File: src/rtl/battle_damage_scheduler.sv
// Round-robin scheduler sharing one multiply/add damage pipeline between player and AI.
// Optional critical-hit doubling is enabled by defining PBS_CRIT_EN.
module battle_damage_scheduler #(
   parameter int unsigned W         = 8,
   parameter int unsigned HP_INIT   = 100,
   parameter int unsigned DMG_BONUS = 2
) (
   input  logic         clk,
   input  logic         reset,
   input  logic         req_p,
   input  logic [W-1:0] atk_p,
   input  logic [W-1:0] pow_p,
   input  logic         req_a,
   input  logic [W-1:0] atk_a,
   input  logic [W-1:0] pow_a,
`ifdef PBS_CRIT_EN
   input  logic         crit_p,
   input  logic         crit_a,
`endif
   output logic         gnt_p,
   output logic         gnt_a,
   output logic         busy,
   output logic         done,
   output logic [W-1:0] dmg_out,
   output logic [W-1:0] hp_p,
   output logic [W-1:0] hp_a,
   output logic         hp_is_zero,
   output logic         victory,
   output logic         loss
);

   localparam int unsigned XW = 2*W + 2;

   typedef enum logic [2:0] {
      S_IDLE,
      S_MUL,
      S_ADD,
      S_APPLY,
      S_DONE,
      S_END
   } state_t;

   state_t state, state_next;

   logic [W-1:0]    op_atk, op_pow;
   logic            tgt_a;
   logic            last_a;
   logic [W-1:0]    prod, dmg;
   logic            sel_p, sel_a;
   logic [2*W-1:0]  prod_full;
   logic [W-1:0]    prod_sat;
   logic [XW-1:0]   sum_x;
   logic [W-1:0]    dmg_calc;
   logic [W-1:0]    hp_tgt, hp_new, hp_other;
`ifdef PBS_CRIT_EN
   logic            crit_l;
`endif

   // Player wins a tie only when the AI was served last.
   always_comb begin
      sel_p = req_p && (!req_a || last_a);
      sel_a = req_a && !sel_p;
   end

   always_comb begin
      state_next = state;
      case (state)
         S_IDLE:  if (req_p || req_a) state_next = S_MUL;
         S_MUL:   state_next = S_ADD;
         S_ADD:   state_next = S_APPLY;
         S_APPLY: state_next = S_DONE;
         S_DONE:  state_next = (victory || loss) ? S_END : S_IDLE;
         S_END:   state_next = S_END;
         default: state_next = S_IDLE;
      endcase
   end

   always_comb begin
      prod_full = {{W{1'b0}}, op_atk} * {{W{1'b0}}, op_pow};
      prod_sat  = (prod_full[2*W-1:W] != '0) ? '1 : prod_full[W-1:0];

      sum_x = XW'(prod) + XW'(DMG_BONUS);
`ifdef PBS_CRIT_EN
      if (crit_l)
         sum_x = sum_x << 1;
`endif
      dmg_calc = (sum_x > XW'({W{1'b1}})) ? '1 : sum_x[W-1:0];

      hp_tgt   = tgt_a ? hp_a : hp_p;
      hp_other = tgt_a ? hp_p : hp_a;
      hp_new   = (hp_tgt > dmg) ? (hp_tgt - dmg) : '0;
   end

   always_ff @(posedge clk) begin
      if (reset) begin
         state      <= S_IDLE;
         last_a     <= 1'b1;
         op_atk     <= '0;
         op_pow     <= '0;
         tgt_a      <= 1'b0;
         prod       <= '0;
         dmg        <= '0;
         gnt_p      <= 1'b0;
         gnt_a      <= 1'b0;
         busy       <= 1'b0;
         done       <= 1'b0;
         dmg_out    <= '0;
         hp_p       <= W'(HP_INIT);
         hp_a       <= W'(HP_INIT);
         hp_is_zero <= 1'b0;
         victory    <= 1'b0;
         loss       <= 1'b0;
`ifdef PBS_CRIT_EN
         crit_l     <= 1'b0;
`endif
      end else begin
         state <= state_next;
         gnt_p <= (state == S_IDLE) && sel_p;
         gnt_a <= (state == S_IDLE) && sel_a;
         busy  <= (state_next != S_IDLE) && (state_next != S_END);
         done  <= (state == S_APPLY);

         if (state == S_IDLE && (req_p || req_a)) begin
            op_atk <= sel_p ? atk_p : atk_a;
            op_pow <= sel_p ? pow_p : pow_a;
            tgt_a  <= sel_p;
            last_a <= sel_a;
`ifdef PBS_CRIT_EN
            crit_l <= sel_p ? crit_p : crit_a;
`endif
         end

         if (state == S_MUL)
            prod <= prod_sat;
         if (state == S_ADD)
            dmg <= dmg_calc;

         // HP and end flags are registered together with done so they are valid in the done cycle.
         if (state == S_APPLY) begin
            dmg_out <= dmg;
            if (tgt_a)
               hp_a <= hp_new;
            else
               hp_p <= hp_new;
            victory    <= victory | (tgt_a && (hp_new == '0));
            loss       <= loss | (!tgt_a && (hp_new == '0));
            hp_is_zero <= (hp_new == '0) || (hp_other == '0);
         end
      end
   end

endmodule

File: config.mk
export PLATFORM = ihp-sg13g2
export DESIGN_NAME = battle_damage_scheduler
export DESIGN_NICKNAME = d
export VERILOG_FILES = /design/src/rtl/battle_damage_scheduler.sv
export SDC_FILE = /design/constraint.sdc
export NUM_CORES = 1
export LEC_CHECK = 0
export ABC_AREA = 1
export BUFFER_PORTS_ARGS = -buffer_cell sg13g2_buf_2
export CORE_MARGIN = 20
export CORE_UTILIZATION = 56
export CTS_BUF_LIST = sg13g2_buf_2 sg13g2_buf_4 sg13g2_buf_8
export DETAILED_ROUTE_END_ITERATION = 16
export GPL_TIMING_DRIVEN = 0
export PLACE_DENSITY = 0.84
export REMOVE_ABC_BUFFERS = 1
export SYNTH_ARGS = -nofsm -noshare
export SYNTH_HDL_FRONTEND = slang
export SYNTH_SLANG_ARGS = --single-unit
File: constraint.sdc
create_clock -name clk -period 2.2 [get_ports clk]
set_input_delay 0.33 -clock clk [delete_from_list [all_inputs] [get_ports clk]]
set_output_delay 0.33 -clock clk [all_outputs]
set_load 0.1 [all_outputs]
* Yosys cells after proc, flatten, opt, wreduce, memory -nomap -nowiden
Cells that the tools add are included.
** Word-level totals
- Flip-flop bits (word level) :: 68
- Output and inout bits :: 31
- Word-level logic and storage cells :: 63
** Cells by class
- Add/subtract/negate cells :: 2
- Multipliers :: 1
- Order comparisons :: 2
- Equality and inequality tests :: 6
- Multiplexer cells :: 10
- Bitwise gates (word level) :: 3
- Reductions and logical operators :: 22
** Operators with widths (count)
- 8-bit two-way mux :: 7
- 3-bit case mux with 6 select lines :: 1
- 8-bit logical NOT :: 2
- 8-bit by 8-bit multiplier with 16-bit output :: 1
- 8-bit by 2-bit adder with 9-bit output (second input constant) :: 1
- 9-bit by 8-bit > comparator with 1-bit output (second input constant) :: 1
- 8-bit > comparator :: 1
- 1-bit logical AND :: 8
- 8-bit nonzero test :: 1
- 8-bit subtractor :: 1
- 3-bit by 2-bit equality test with 1-bit output (second input constant) :: 2
- 3-bit equality test (second input constant) :: 2
- 3-bit two-way mux :: 2
- 1-bit logical OR :: 4
- 2-bit AND reduction :: 2
- 3-bit by 1-bit equality test with 1-bit output (second input constant) :: 1
- 1-bit logical NOT :: 3
- 3-bit logical NOT :: 1
- 3-bit != test (second input constant) :: 1
- 3-bit nonzero test :: 1
- 1-bit OR :: 2
- 1-bit inverter :: 1

* Depth between registers and ports, before layout
Gate-level depths: netlist of the first run.
- Depth in word-level cells :: 6
- Mapped depth :: 22
- Depth with buffers taken out :: 21

* Worst setup path after synthesis of the first run
No wires, ideal clock.
- Kind :: register -> register
- Start :: reg hp_p[1]
- End :: reg hp_a[1]
- Data arrival time :: 1.787 ns
- Required time :: 2.074 ns
- Path slack :: 0.288 ns
- Cell stages (with the launch flop) :: 19
- Buffers on the path :: 0
- Cells stage by stage :: dfrbpq_1 inv_1 o21ai_1 xnor2_1 nor2_1 a21oi_1 nor2_2 a21oi_1 nand2_1 nand2_1 a21oi_2 nand2b_1 nand2_1 nand2_1 nand2_1 nand2_2 inv_2 nand3b_1 a21oi_1
** Between the ends
- Word-level cells in the longest chain between the ends :: 3
- Elaborated cells between the ends (all ways) :: 4
** RTL lines
- start: declaration :: RTL line 25 : output logic [W-1:0] hp_p,
- start signal: assignment :: RTL line 108 : hp_p <= W'(HP_INIT);
- start signal: assignment :: RTL line 144 : hp_p <= hp_new;
- 8-bit two-way mux (*) :: RTL line 89 : hp_tgt = tgt_a ? hp_a : hp_p;
- 8-bit subtractor or 8-bit > comparator (tied branches) :: RTL line 91 : hp_new = (hp_tgt > dmg) ? (hp_tgt - dmg) : '0;
- 8-bit two-way mux (*) :: RTL line 91
- end signal: assignment :: RTL line 109 : hp_a <= W'(HP_INIT);
- end signal: assignment :: RTL line 142 : hp_a <= hp_new;
- end: declaration :: RTL line 26 : output logic [W-1:0] hp_a,
Mark *: on every way between the ends. The rest lies on a longest branch, timed or not.
A chain may end at the register's enable or synchronous reset.

* Worst setup path in the final report of the first run
- Start :: reg tgt_a
- End :: reg hp_p[1]
** Between the ends
- Word-level cells in the longest chain between the ends :: 3
- Elaborated cells between the ends (all ways) :: 6
** RTL lines
- start: declaration :: RTL line 46 : logic tgt_a;
- start signal: assignment :: RTL line 126 : tgt_a <= sel_p;
- 8-bit two-way mux :: RTL line 89
- 8-bit subtractor or 8-bit > comparator (tied branches) :: RTL line 91
- 8-bit two-way mux :: RTL line 91
Parallel ways exist; a longest one is shown, timed or not.

==> results.md, run 1 <==
| Item | Value | Unit |
| --- | --- | --- |
| Number of search-and-repair iterations in the first detailed-routing pass | 4 | - |
| Cell taking the most area after synthesis | dfrbpq_1 | - |
| Area of the core region | 16,000 | µm² |
| Leakage Power | 380 | nW |
| Number of register bits inferred by synthesis | 68 | - |
| Layout fillers | 822 | - |
| Initial DRC count | 361 | - |
| Endpoint type of the worst setup path | register | - |
| Part of the power in registers | 47.8 | % |
| Count of endpoints failing setup in the final report | 0 | - |
| Overall fraction of global-route tracks in use | 9.11 | % |
| Number of top-level pins | 67 | - |
| Max Used Layer | Metal4 | - |
| Number of global-route vias before repair | 5,018 | - |
| Biggest area contributors in the synthesized netlist | dfrbpq_1 36%, nand2_1 9.9%, a21oi_1 8.4% | - |
| Average size of a mapped cell | 12.8 | µm² |
| Sinks on Clock Net | 68 | - |
| Switching power | 1.22 | mW |
| Clk network pwr share | 23.1 | % |
| Width of the die | 169 | µm |
| Cell Area, Synth | 9350 | µm² |
| Post-layout util | 67.7 | % |
| Ratio of final minimum period to clock period | 92.6 | % |
| Largest net degree at the start of global routing | 17 | - |
| Signed area change from the synthesized netlist to the final layout | 16.2 | % |
| Distinct cell type count of the synthesized netlist | 34 | - |
| Antenna violations before repair | 0 | - |
| Share of cells above drive strength 1 | 14.7 | % |
| Cell-internal power | 2.84 | mW |
| DPL Wire Length | 15,100 | µm |
| Maximum clock frequency | 0.491 | GHz |
| Root Buffer Master | buf_4 | - |
| Height of the die | 169 | µm |
| First-pass GRT wire length | 30,600 | µm |
| Initial Utilization | 58.2 | % |
| H-tree level count | 4 | - |
| Number of max-fanout violations in the final report | 1 | - |
| Detailed-route wire length | 19,200 | µm |
| Final Net Count | 931 | - |
| Worst VDD drop | 0.00438 | V |
| Final standard cell area without fillers | 10,900 | µm² |
| Number of non-filler instances in the completed layout | 905 | - |
| FP Rows | 33 | - |
| Clk pin slew, worst setup/hold paths | 0.03 | ns |
| Worst hold margin | 0.194 | ns |
| Number of buffers added by the clock tree synthesis step | 17 | - |
| Metal4 layer wire length in the routed design | 1040 | µm |
| Vias per cell | 5.77 | - |
| Hold violation total from the final report | 0 | - |
| Predominant post-synthesis flop cell | dfrbpq_1 | - |
| Max Clock Skew | 0.00640 | ns |
| CTS tree | built | - |
| Setup TNS Final | 0 | ns |
| Clock latency at the later pin of the worst-skew pair | 0.33 | ns |
| Min setup slack post-route | 0.164 | ns |
| Worst-path fanout max | 8 | - |
| Number of instances in the synthesized netlist | 728 | - |
| Via Count | 5,220 | - |
| Signal arrival time at the worst endpoint | 2.24 | ns |
| Net switching share of the total power | 30.0 | % |
| Floorplan die area | 28,600 | µm² |
| Detailed-routing wirelength on Metal2 | 10,500 | µm |
| Proportion of synthesized chip area in sequential cells | 35.6 | % |
| Slew of the pin with the lowest slew margin | 0.267 | ns |
| Metal3 layer wire length in the routed design | 7710 | µm |
| Overflow left after global routing | 0 | - |
| Ant diodes | 0 | - |
| Detail Route Antenna Nets | 0 | - |
| Combinational fraction of design power | 29.2 | % |
| Placed inst area | 10,300 | µm² |
| Number of DRC violations after detailed routing | 0 | - |
| Count of port buffers added during placement | 66 | - |
| Required time reported for the critical path endpoint | 2.40 | ns |
| Number of cells in the design after placement | 870 | - |
| Min Tclk post-route | 2.04 | ns |
| Class of the tightest hold or removal check | input port to register | - |
| Total Power Consumption | 4.06 | mW |
| Proportion of netlist area held by the largest area contributor | 35.6 | % |
| Power per unit of standard cell area | 374 | nW/µm² |
| Final slew viol count | 0 | - |
| Crit path launch type | register | - |
| Routability congestion estimate from global placement | 0.570 | - |
| Violations in the final reports | fanout limit | - |
| Count of warnings emitted by yosys | 1 | - |
| Status | finished with violations | - |
| Number of buffers between clock root and the deepest sink | 2 | - |
| Routed len/inst | 21.2 | µm |
| Max-capacitance violation count | 0 | - |
| Relative max-transition margin | 89.4 | % |
| Total number of tap cells | 0 | - |
| Crit Path Class | register to register | - |
| Worst Setup Slack post-DPL | -0.0439 | ns |
==> worst paths after layout <==
check                                          start                   end  slack, ns  cells past startpoint
worst max-delay path              tgt_a$_SDFFE_PP0P_  hp_p[1]$_SDFFE_PP0P_       0.16                     18
worst min-delay path                           req_a      gnt_a$_SDFF_PP0_       0.19                      3
worst max register to register    tgt_a$_SDFFE_PP0P_  hp_p[1]$_SDFFE_PP0P_       0.16                     18
worst min register to register  victory$_SDFFE_PP0P_  victory$_SDFFE_PP0P_       0.32                      2
==> state kept, by name, summed over array words and instances (netlist names), 3 cells and up <==
signal / count
state: 3
op_pow: 8
dmg: 8
op_atk: 8
hp_p: 8
hp_a: 8
dmg_out: 8
prod: 8
==> per-layer routing <==
metal	GRT usage [%]	vias to the layer above
Metal5	0	-
Metal4	0.192	0
Metal3	13.1	175
Metal2	24.6	2356
Metal1	-	2689
==> cell usage in the layout (no fill, tap or decap), types with 3 or more instances in the layout <==
master,Yosys,layout
a21oi_1,87,87
a21oi_2,4,4
a221oi_1,7,7
buf_1,20,41
buf_2,3,71
buf_4,4,6
buf_8,9,18
dfrbpq_1,68,67
inv_1,76,88
mux2_1,4,4
nand2_1,128,127
nand2_2,23,24
nand2b_1,11,11
nand3_1,47,47
nand3b_1,3,3
nor2_1,54,54
nor2_2,3,3
nor2b_1,34,34
nor3_1,16,15
nor4_1,4,4
o21ai_1,53,53
tiehi,1,68
xnor2_1,33,33
xor2_1,20,20
==> timing repair <==
| item | CTS | global route |
|---|---|---|
| hold endpoints to repair | 0 | 0 |
| hold buffers | 0 | 0 |
| endpoints found under the setup margin | 2 | 25 |
| gates cloned | 0 | 0 |
| resized for setup | 2 | 19 |
| pin swaps | 0 | 12 |
| setup buffers | 0 | 7 |
==> synthesized netlist by cell type (7+ instances only) <==
cell type  instances
nand3_1           47
buf_8              9
a221oi_1           7
inv_1             76
buf_1             20
nor2b_1           34
xor2_1            20
a21oi_1           87
nand2_2           23
xnor2_1           33
nand2b_1          11
nor3_1            16
nand2_1          128
nor2_1            54
dfrbpq_1          68
o21ai_1           53
==> area by class of cell <==
class | count | area, µm² | area share (%)
Clock inverter | 12 | 65.3 | 0.601
Timing Repair Buffer | 119 | 1060 | 9.77
Tie cell | 68 | 494 | 4.54
Inverter | 78 | 428 | 3.94
Multi-Input combinational cell | 543 | 5090 | 46.8
Sequential cell | 68 | 3330 | 30.7
Clock buffer | 17 | 392 | 3.61
==> power groups by stage <==
stage	Combinational [mW]	Sequential (mW)	Clock (mW)
after floorplan	0.714	2.06	0
after global placement	0.980	1.99	0
after detailed placement	1.12	1.95	0
after CTS	1.13	1.93	0.940
after global routing	1.31	1.95	0.982
final	1.18	1.94	0.938
==> worst max-delay path: stages (launching register included) <==
cell and delay, ns:
dfrbpq_2 0.23, buf_8 0.11, o21ai_1 0.16, xnor2_1 0.14, nor2_1 0.10, a21oi_1 0.07, nor2_2 0.08, a21oi_1 0.06
nand2_1 0.05, nand2_1 0.09, a21oi_2 0.08, nand2b_1 0.10, nand2_2 0.06, nand2_1 0.07, nand2_1 0.06, nand2_2 0.10
inv_2 0.08, nand3b_1 0.17, a21oi_1 0.10
==> kinds of logic (layout without fill, tap and decap cells) <==
logic type	after synthesis	in the layout	synth area share, %
flip-flops	68	68	35.6
multiplexers	4	4	0.777
other	1	68	0.0777
XOR/XNOR	53	53	8.23
AND/OR/NAND/NOR	331	331	29.5
buffers and inverters	116	226	9.96
AO/OA/AOI/OAI	155	155	15.8
Power figures use the tool's default switching activity.
==> run 2: changes to the inputs <==
- REMOVE_ABC_BUFFERS: 1 -> not set
==> run 2 against run 1 <==
Net effect:
- the run still ends with fanout limit unresolved
- sequential power is essentially flat
- design area up 5.1%
- combinational power increased by 17%
- final cell count rose by 4.2%
- power rose by 3.7%
- critical path type unchanged
==> results.md, run 2 (same netlist as run 1, synthesis figures left out) <==
| Item | Value | Unit |
| --- | --- | --- |
| Status | finished with violations | - |
| Violations in the final reports | fanout limit | - |
| Detailed-route wire length | 20,100 | µm |
| Number of global-route vias before repair | 5,081 | - |
| Total number of tap cells | 0 | - |
| Via Count | 5,298 | - |
| Max Clock Skew | 0.00624 | ns |
| Routability congestion estimate from global placement | 0.507 | - |
| Height of the die | 169 | µm |
| Slew of the pin with the lowest slew margin | 0.284 | ns |
| DPL Wire Length | 16,100 | µm |
| Min setup slack post-route | 0.118 | ns |
| Power per unit of standard cell area | 369 | nW/µm² |
| FP Rows | 33 | - |
| Number of top-level pins | 67 | - |
| Maximum clock frequency | 0.480 | GHz |
| Floorplan die area | 28,600 | µm² |
| Relative max-transition margin | 88.7 | % |
| Class of the tightest hold or removal check | input port to register | - |
| Leakage Power | 359 | nW |
| Number of buffers and inverters on the critical path | 4 | - |
| Total Power Consumption | 4.21 | mW |
| Crit Path Class | register to register | - |
| Sinks on Clock Net | 68 | - |
| Worst-path fanout max | 8 | - |
| Most common cell after layout, fill and taps aside | nand2_1 | - |
| Ratio of final minimum period to clock period | 94.6 | % |
| Crit path launch type | register | - |
| Overall fraction of global-route tracks in use | 9.39 | % |
| Signed area change from the synthesized netlist to the final layout | 22.2 | % |
| Max-capacitance violation count | 0 | - |
| CTS tree | built | - |
| Number of DRC violations after detailed routing | 0 | - |
| CP dominant cell by count | nand2_1 | - |
| Cell-by-cell trace of the critical path | buf_4 > buf_4 > nand2_1 > o21ai_1 > xnor2_1 > inv_1 > nor2_2 > a21oi_1 > nand2_1 > nand2_2 > a21oi_2 > nand2b_1 > nand2_1 > nand2_1 > nand2_1 > nand2_2 > buf_1 > nor3_2 > nand2_1 > nand2_1 | - |
| Required time reported for the critical path endpoint | 2.41 | ns |
| Kind of cell with the highest combined delay on the critical path | simple AND/OR/NAND/NOR gates | - |
| Post-layout util | 71.2 | % |
| Commonest cells after routing, fill and taps aside | 118 x nand2_1, 88 x inv_1, 87 x a21oi_1 | - |
| Largest net degree at the start of global routing | 17 | - |
| Detail Route Antenna Nets | 0 | - |
| Share of cells above drive strength 1 | 17.2 | % |
| Min Tclk post-route | 2.08 | ns |
| Number of search-and-repair iterations in the first detailed-routing pass | 4 | - |
| Vias per cell | 5.62 | - |
| Number of buffers added by the clock tree synthesis step | 17 | - |
| Final slew viol count | 0 | - |
| Width of the die | 169 | µm |
| Antenna violations before repair | 0 | - |
| Initial DRC count | 368 | - |
| Number of non-filler instances in the completed layout | 943 | - |
| Clk pin slew, worst setup/hold paths | 0.03 | ns |
| Number of cells in the design after placement | 891 | - |
| Initial Utilization | 58.2 | % |
| Count of port buffers added during placement | 65 | - |
| Number of buffers between clock root and the deepest sink | 2 | - |
| Worst VDD drop | 0.0196 | V |
| Clock latency at the later pin of the worst-skew pair | 0.33 | ns |
| Number of max-fanout violations in the final report | 1 | - |
| Signal arrival time at the worst endpoint | 2.29 | ns |
| Final Net Count | 969 | - |
| Root Buffer Master | buf_4 | - |
| Ant diodes | 0 | - |
| Count of endpoints failing setup in the final report | 0 | - |
| Routed len/inst | 21.3 | µm |
| Overflow left after global routing | 0 | - |
| First-pass GRT wire length | 31,500 | µm |
| Worst Setup Slack post-DPL | -0.00587 | ns |
| Hold violation total from the final report | 0 | - |
| H-tree level count | 4 | - |
| Crit path largest cell delay | 0.21 | ns |
| Area of the core region | 16,000 | µm² |
| Worst path slowest cell | dfrbpq_2 | - |
| Endpoint type of the worst setup path | register | - |
[run 2: cell count changes in the layout (fill, tap and decap cells not counted), sizes merged]
cell,previous run,this run
buf,136,173
dlygate4sd2,0,1
[run 2: report_power, final]
group	total, mW	internal (mW)	switching (mW)
Sequential	1.91	1.85	0.0533
Clock	0.927	0.563	0.364
Combinational	1.38	0.530	0.846
[run 2: layer usage]
metal | vias to the layer above | global-route usage [%] | wire, µm
Metal2 | 2351 | 24.7 | 10800
Metal1 | 2764 | - | -
Metal3 | 183 | 14.1 | 8310
Metal5 | - | 0 | 0
Metal4 | 0 | 0 | 964
[run 2: repair_timing]
action,4_1_cts,5_1_grt
hold buffers,0,0
setup buffers,1,22
setup endpoints to repair,4,25
pin swaps,1,31
gates resized for setup,4,32
[run 2: per-stage QoR]
| stage | cell area, µm² | hold slack, ns | TNS [ns] |
|---|---|---|---|
| final | 11400 | 0.204 | 0 |
| after global routing | 11400 | 0.187 | -0.465 |
| after CTS | 11100 | 0.187 | 0 |
| after detailed placement | 10600 | 0.315 | -0.00587 |
| after global placement | 10400 | 0.302 | 0 |
| after floorplan | 9830 | 0.286 | 0 |
[run 2: final timing paths]
path	start	endpoint	slack, ns	depth (start not counted)
setup / recovery	tgt_a$_SDFFE_PP0P_	hp_a[2]$_SDFFE_PP1P_	0.12	20
hold / removal	req_a	gnt_a$_SDFF_PP0_	0.20	3
setup reg to reg	tgt_a$_SDFFE_PP0P_	hp_a[2]$_SDFFE_PP1P_	0.12	20
hold reg to reg	prod[0]$_SDFFE_PP0P_	dmg[0]$_SDFFE_PP0P_	0.31	2
[run 2: worst register-to-register path, stage by stage (launching register included)]
cell and delay (ns):
dfrbpq_2 0.21, buf_4 0.10, buf_4 0.12, nand2_1 0.06, o21ai_1 0.08, xnor2_1 0.16
inv_1 0.10, nor2_2 0.09, a21oi_1 0.07, nand2_1 0.07, nand2_2 0.07, a21oi_2 0.08
nand2b_1 0.08, nand2_1 0.08, nand2_1 0.08, nand2_1 0.06, nand2_2 0.10, buf_1 0.10
nor3_2 0.12, nand2_1 0.07, nand2_1 0.04
[run 2: final cells by class]
class                      instances  area, µm²
buffer                            38        503
clock buffer                      17        392
clock inverter                    12       65.3
fill                             783       4630
inverter                          78        428
multi-input combinational        543       5140
sequential                        68       3330
tie                               68        494
timing repair buffer             119       1060
==> run 3: changes to the inputs <==
- CAP_MARGIN: not set -> 20
- CTS_CLUSTER_DIAMETER: not set -> 120
- clock period: 2.2 -> 2 ns (I/O delays scaled with it)
==> run 3 against run 2 <==
Net effect:
- the run ends with fanout limit, setup timing unresolved
- non-clock buffer count rose by 19
- utilization rose by 2.0 points
- setup slack got worse by 0.14 ns
- flip-flop and latch count did not move
- clock-buffer cell count did not move
- sequential power rose by 10%
- global-route usage rose by 0.22 points
- power rose by 13%
==> results.md, run 3 (same netlist as run 1, synthesis figures left out) <==
| Item | Value | Unit |
| --- | --- | --- |
| Status | finished with violations | - |
| Violations in the final reports | fanout limit, setup timing | - |
| Initial Utilization | 58.2 | % |
| Initial DRC count | 409 | - |
| Most common cell after layout, fill and taps aside | nand2_1 | - |
| Clk pin slew, worst setup/hold paths | 0.03 | ns |
| Worst VDD drop | 0.00814 | V |
| Overflow left after global routing | 0 | - |
| CTS tree | built | - |
| Number of max-fanout violations in the final report | 1 | - |
| Hold violation total from the final report | 0 | - |
| Routability congestion estimate from global placement | 0.507 | - |
| Signal arrival time at the worst endpoint | 2.23 | ns |
| RSZ-0062 raised after global routing | yes | - |
| Endpoint type of the worst setup path | register | - |
| Maximum clock frequency | 0.496 | GHz |
| Vias per cell | 5.69 | - |
| Min Tclk post-route | 2.02 | ns |
| Crit Path Class | register to register | - |
| Power per unit of standard cell area | 405 | nW/µm² |
| Share of cells above drive strength 1 | 19.0 | % |
| Detailed-route wire length | 20,900 | µm |
| Signed area change from the synthesized netlist to the final layout | 25.5 | % |
| Number of buffers inserted by hold repair at cts | 0 | - |
| Worst hold path depth | 3 | - |
| First-pass GRT wire length | 32,300 | µm |
| FP Rows | 33 | - |
| Floorplan die area | 28,600 | µm² |
| Relative max-transition margin | 88.6 | % |
| Slew of the pin with the lowest slew margin | 0.287 | ns |
| Routed len/inst | 21.8 | µm |
| Count of endpoints failing setup in the final report | 2 | - |
| H-tree level count | 4 | - |
| Largest net degree at the start of global routing | 17 | - |
| Width of the die | 169 | µm |
| Final slew viol count | 0 | - |
| Class of the tightest hold or removal check | input port to register | - |
| Required time reported for the critical path endpoint | 2.22 | ns |
| Area of the core region | 16,000 | µm² |
| Multi-input combinational cell area | 5200 | µm² |
| Root Buffer Master | buf_4 | - |
| Sequential cell area | 3350 | µm² |
| Number of global-route vias before repair | 5,164 | - |
| Number of DRC violations after detailed routing | 0 | - |
| Number of buffers between clock root and the deepest sink | 2 | - |
| Leakage Power | 349 | nW |
| Sinks on Clock Net | 68 | - |
| Ratio of final minimum period to clock period | 101 | % |
| Number of non-filler instances in the completed layout | 962 | - |
| Overall fraction of global-route tracks in use | 9.61 | % |
| Number of top-level pins | 67 | - |
| Detail Route Antenna Nets | 0 | - |
| Number of search-and-repair iterations in the first detailed-routing pass | 4 | - |
| Height of the die | 169 | µm |
| Via Count | 5,469 | - |
| Crit path launch type | register | - |
| Commonest cells after routing, fill and taps aside | 113 x nand2_1, 86 x inv_1, 84 x a21oi_1 | - |
| R2R cell count | 19 | - |
| Number of buffers added by the clock tree synthesis step | 17 | - |
| DPL Wire Length | 16,100 | µm |
| Min setup slack post-route | -0.0173 | ns |
| Ant diodes | 0 | - |
| Clock latency at the later pin of the worst-skew pair | 0.33 | ns |
| Worst-path fanout max | 8 | - |
| Setup TNS Final | -0.0245 | ns |
| Total Power Consumption | 4.75 | mW |
| Final Net Count | 988 | - |
| Antenna violations before repair | 0 | - |
| Total number of tap cells | 0 | - |
| Layout fillers | 747 | - |
| Number of cells in the design after placement | 891 | - |
| Count of port buffers added during placement | 65 | - |
| Max-capacitance violation count | 0 | - |
| Max Clock Skew | 0.00702 | ns |
-- run 3: changes by cell type in the layout (fill, tap and decap cells not counted), moves of 5 or more --
cell,change
dfrbpq_1,-6
buf_1,+18
dfrbpq_2,+6
nand2_1,-5
nand2_2,+5
-- run 3: final timing paths --
check,start,endpoint,slack (ns)
min,req_a,gnt_a$_SDFF_PP0_,0.17
max reg2reg,op_atk[4]$_SDFFE_PP0P_,prod[3]$_SDFFE_PP0P_,-0.02
min reg2reg,prod[0]$_SDFFE_PP0P_,dmg[0]$_SDFFE_PP0P_,0.31
max,op_atk[4]$_SDFFE_PP0P_,prod[3]$_SDFFE_PP0P_,-0.02
-- run 3: metal layers --
layer   track usage (%)  part of all wire (%)  vias to the layer above  wire length [µm]
Metal1                -                     -                     2800                 -
Metal2             25.4                    53                     2431             11100
Metal3             14.3                    41                      238              8600
Metal4            0.128                   6.0                        0              1260
Metal5                0                     0                        -                 0
-- run 3: worst max-delay path, cell delays in order, from the launching register on --
cell,delay (ns)
dfrbpq_1,0.20
buf_8,0.08
buf_4,0.12
nand2_1,0.06
nand2_1,0.06
o21ai_1,0.07
xnor2_1,0.10
buf_2,0.10
inv_1,0.05
nand3_1,0.09
nand3_1,0.09
nand3_1,0.16
nand2_2,0.08
nand2_2,0.07
nand3_1,0.07
nor2b_2,0.12
and2_1,0.10
nand2_2,0.13
nor2b_1,0.10
nor2b_1,0.04
-- run 3: final cells by class --
cell class	count	share of cell area [%]
Multi-Input combinational cell	543	44.3
Timing Repair Buffer	142	11.9
Sequential cell	68	28.5
Clock inverter	12	0.557
Buffer	34	3.43
Clock buffer	17	3.34
Inverter	78	3.71
Tie cell	68	4.21
-- run 3: stage by stage --
step / utilization (%) / hold slack, ns / area, µm² / worst slack (ns)
after floorplan: - / 0.286 / 9830 / 0.0877
after global placement: 64.9 / 0.302 / 10400 / 0.0559
after detailed placement: 66.4 / 0.315 / 10600 / -0.206
after CTS: 71.4 / 0.157 / 11500 / 0.00958
after global routing: 73.1 / 0.151 / 11700 / -0.183
final: 73.1 / 0.168 / 11700 / -0.0173
-- run 3: timing repair --
action	CTS	global route
pin swaps	30	31
setup endpoints to repair	22	25
resized for setup	40	29
setup buffers	22	24
endpoints found under the hold margin	0	0
gates cloned	0	0
-- run 3: where the power goes --
group,switching (mW),internal (mW),total (mW)
Combinational,0.968,0.646,1.61
Sequential,0.0695,2.04,2.11
Clock,0.399,0.620,1.02
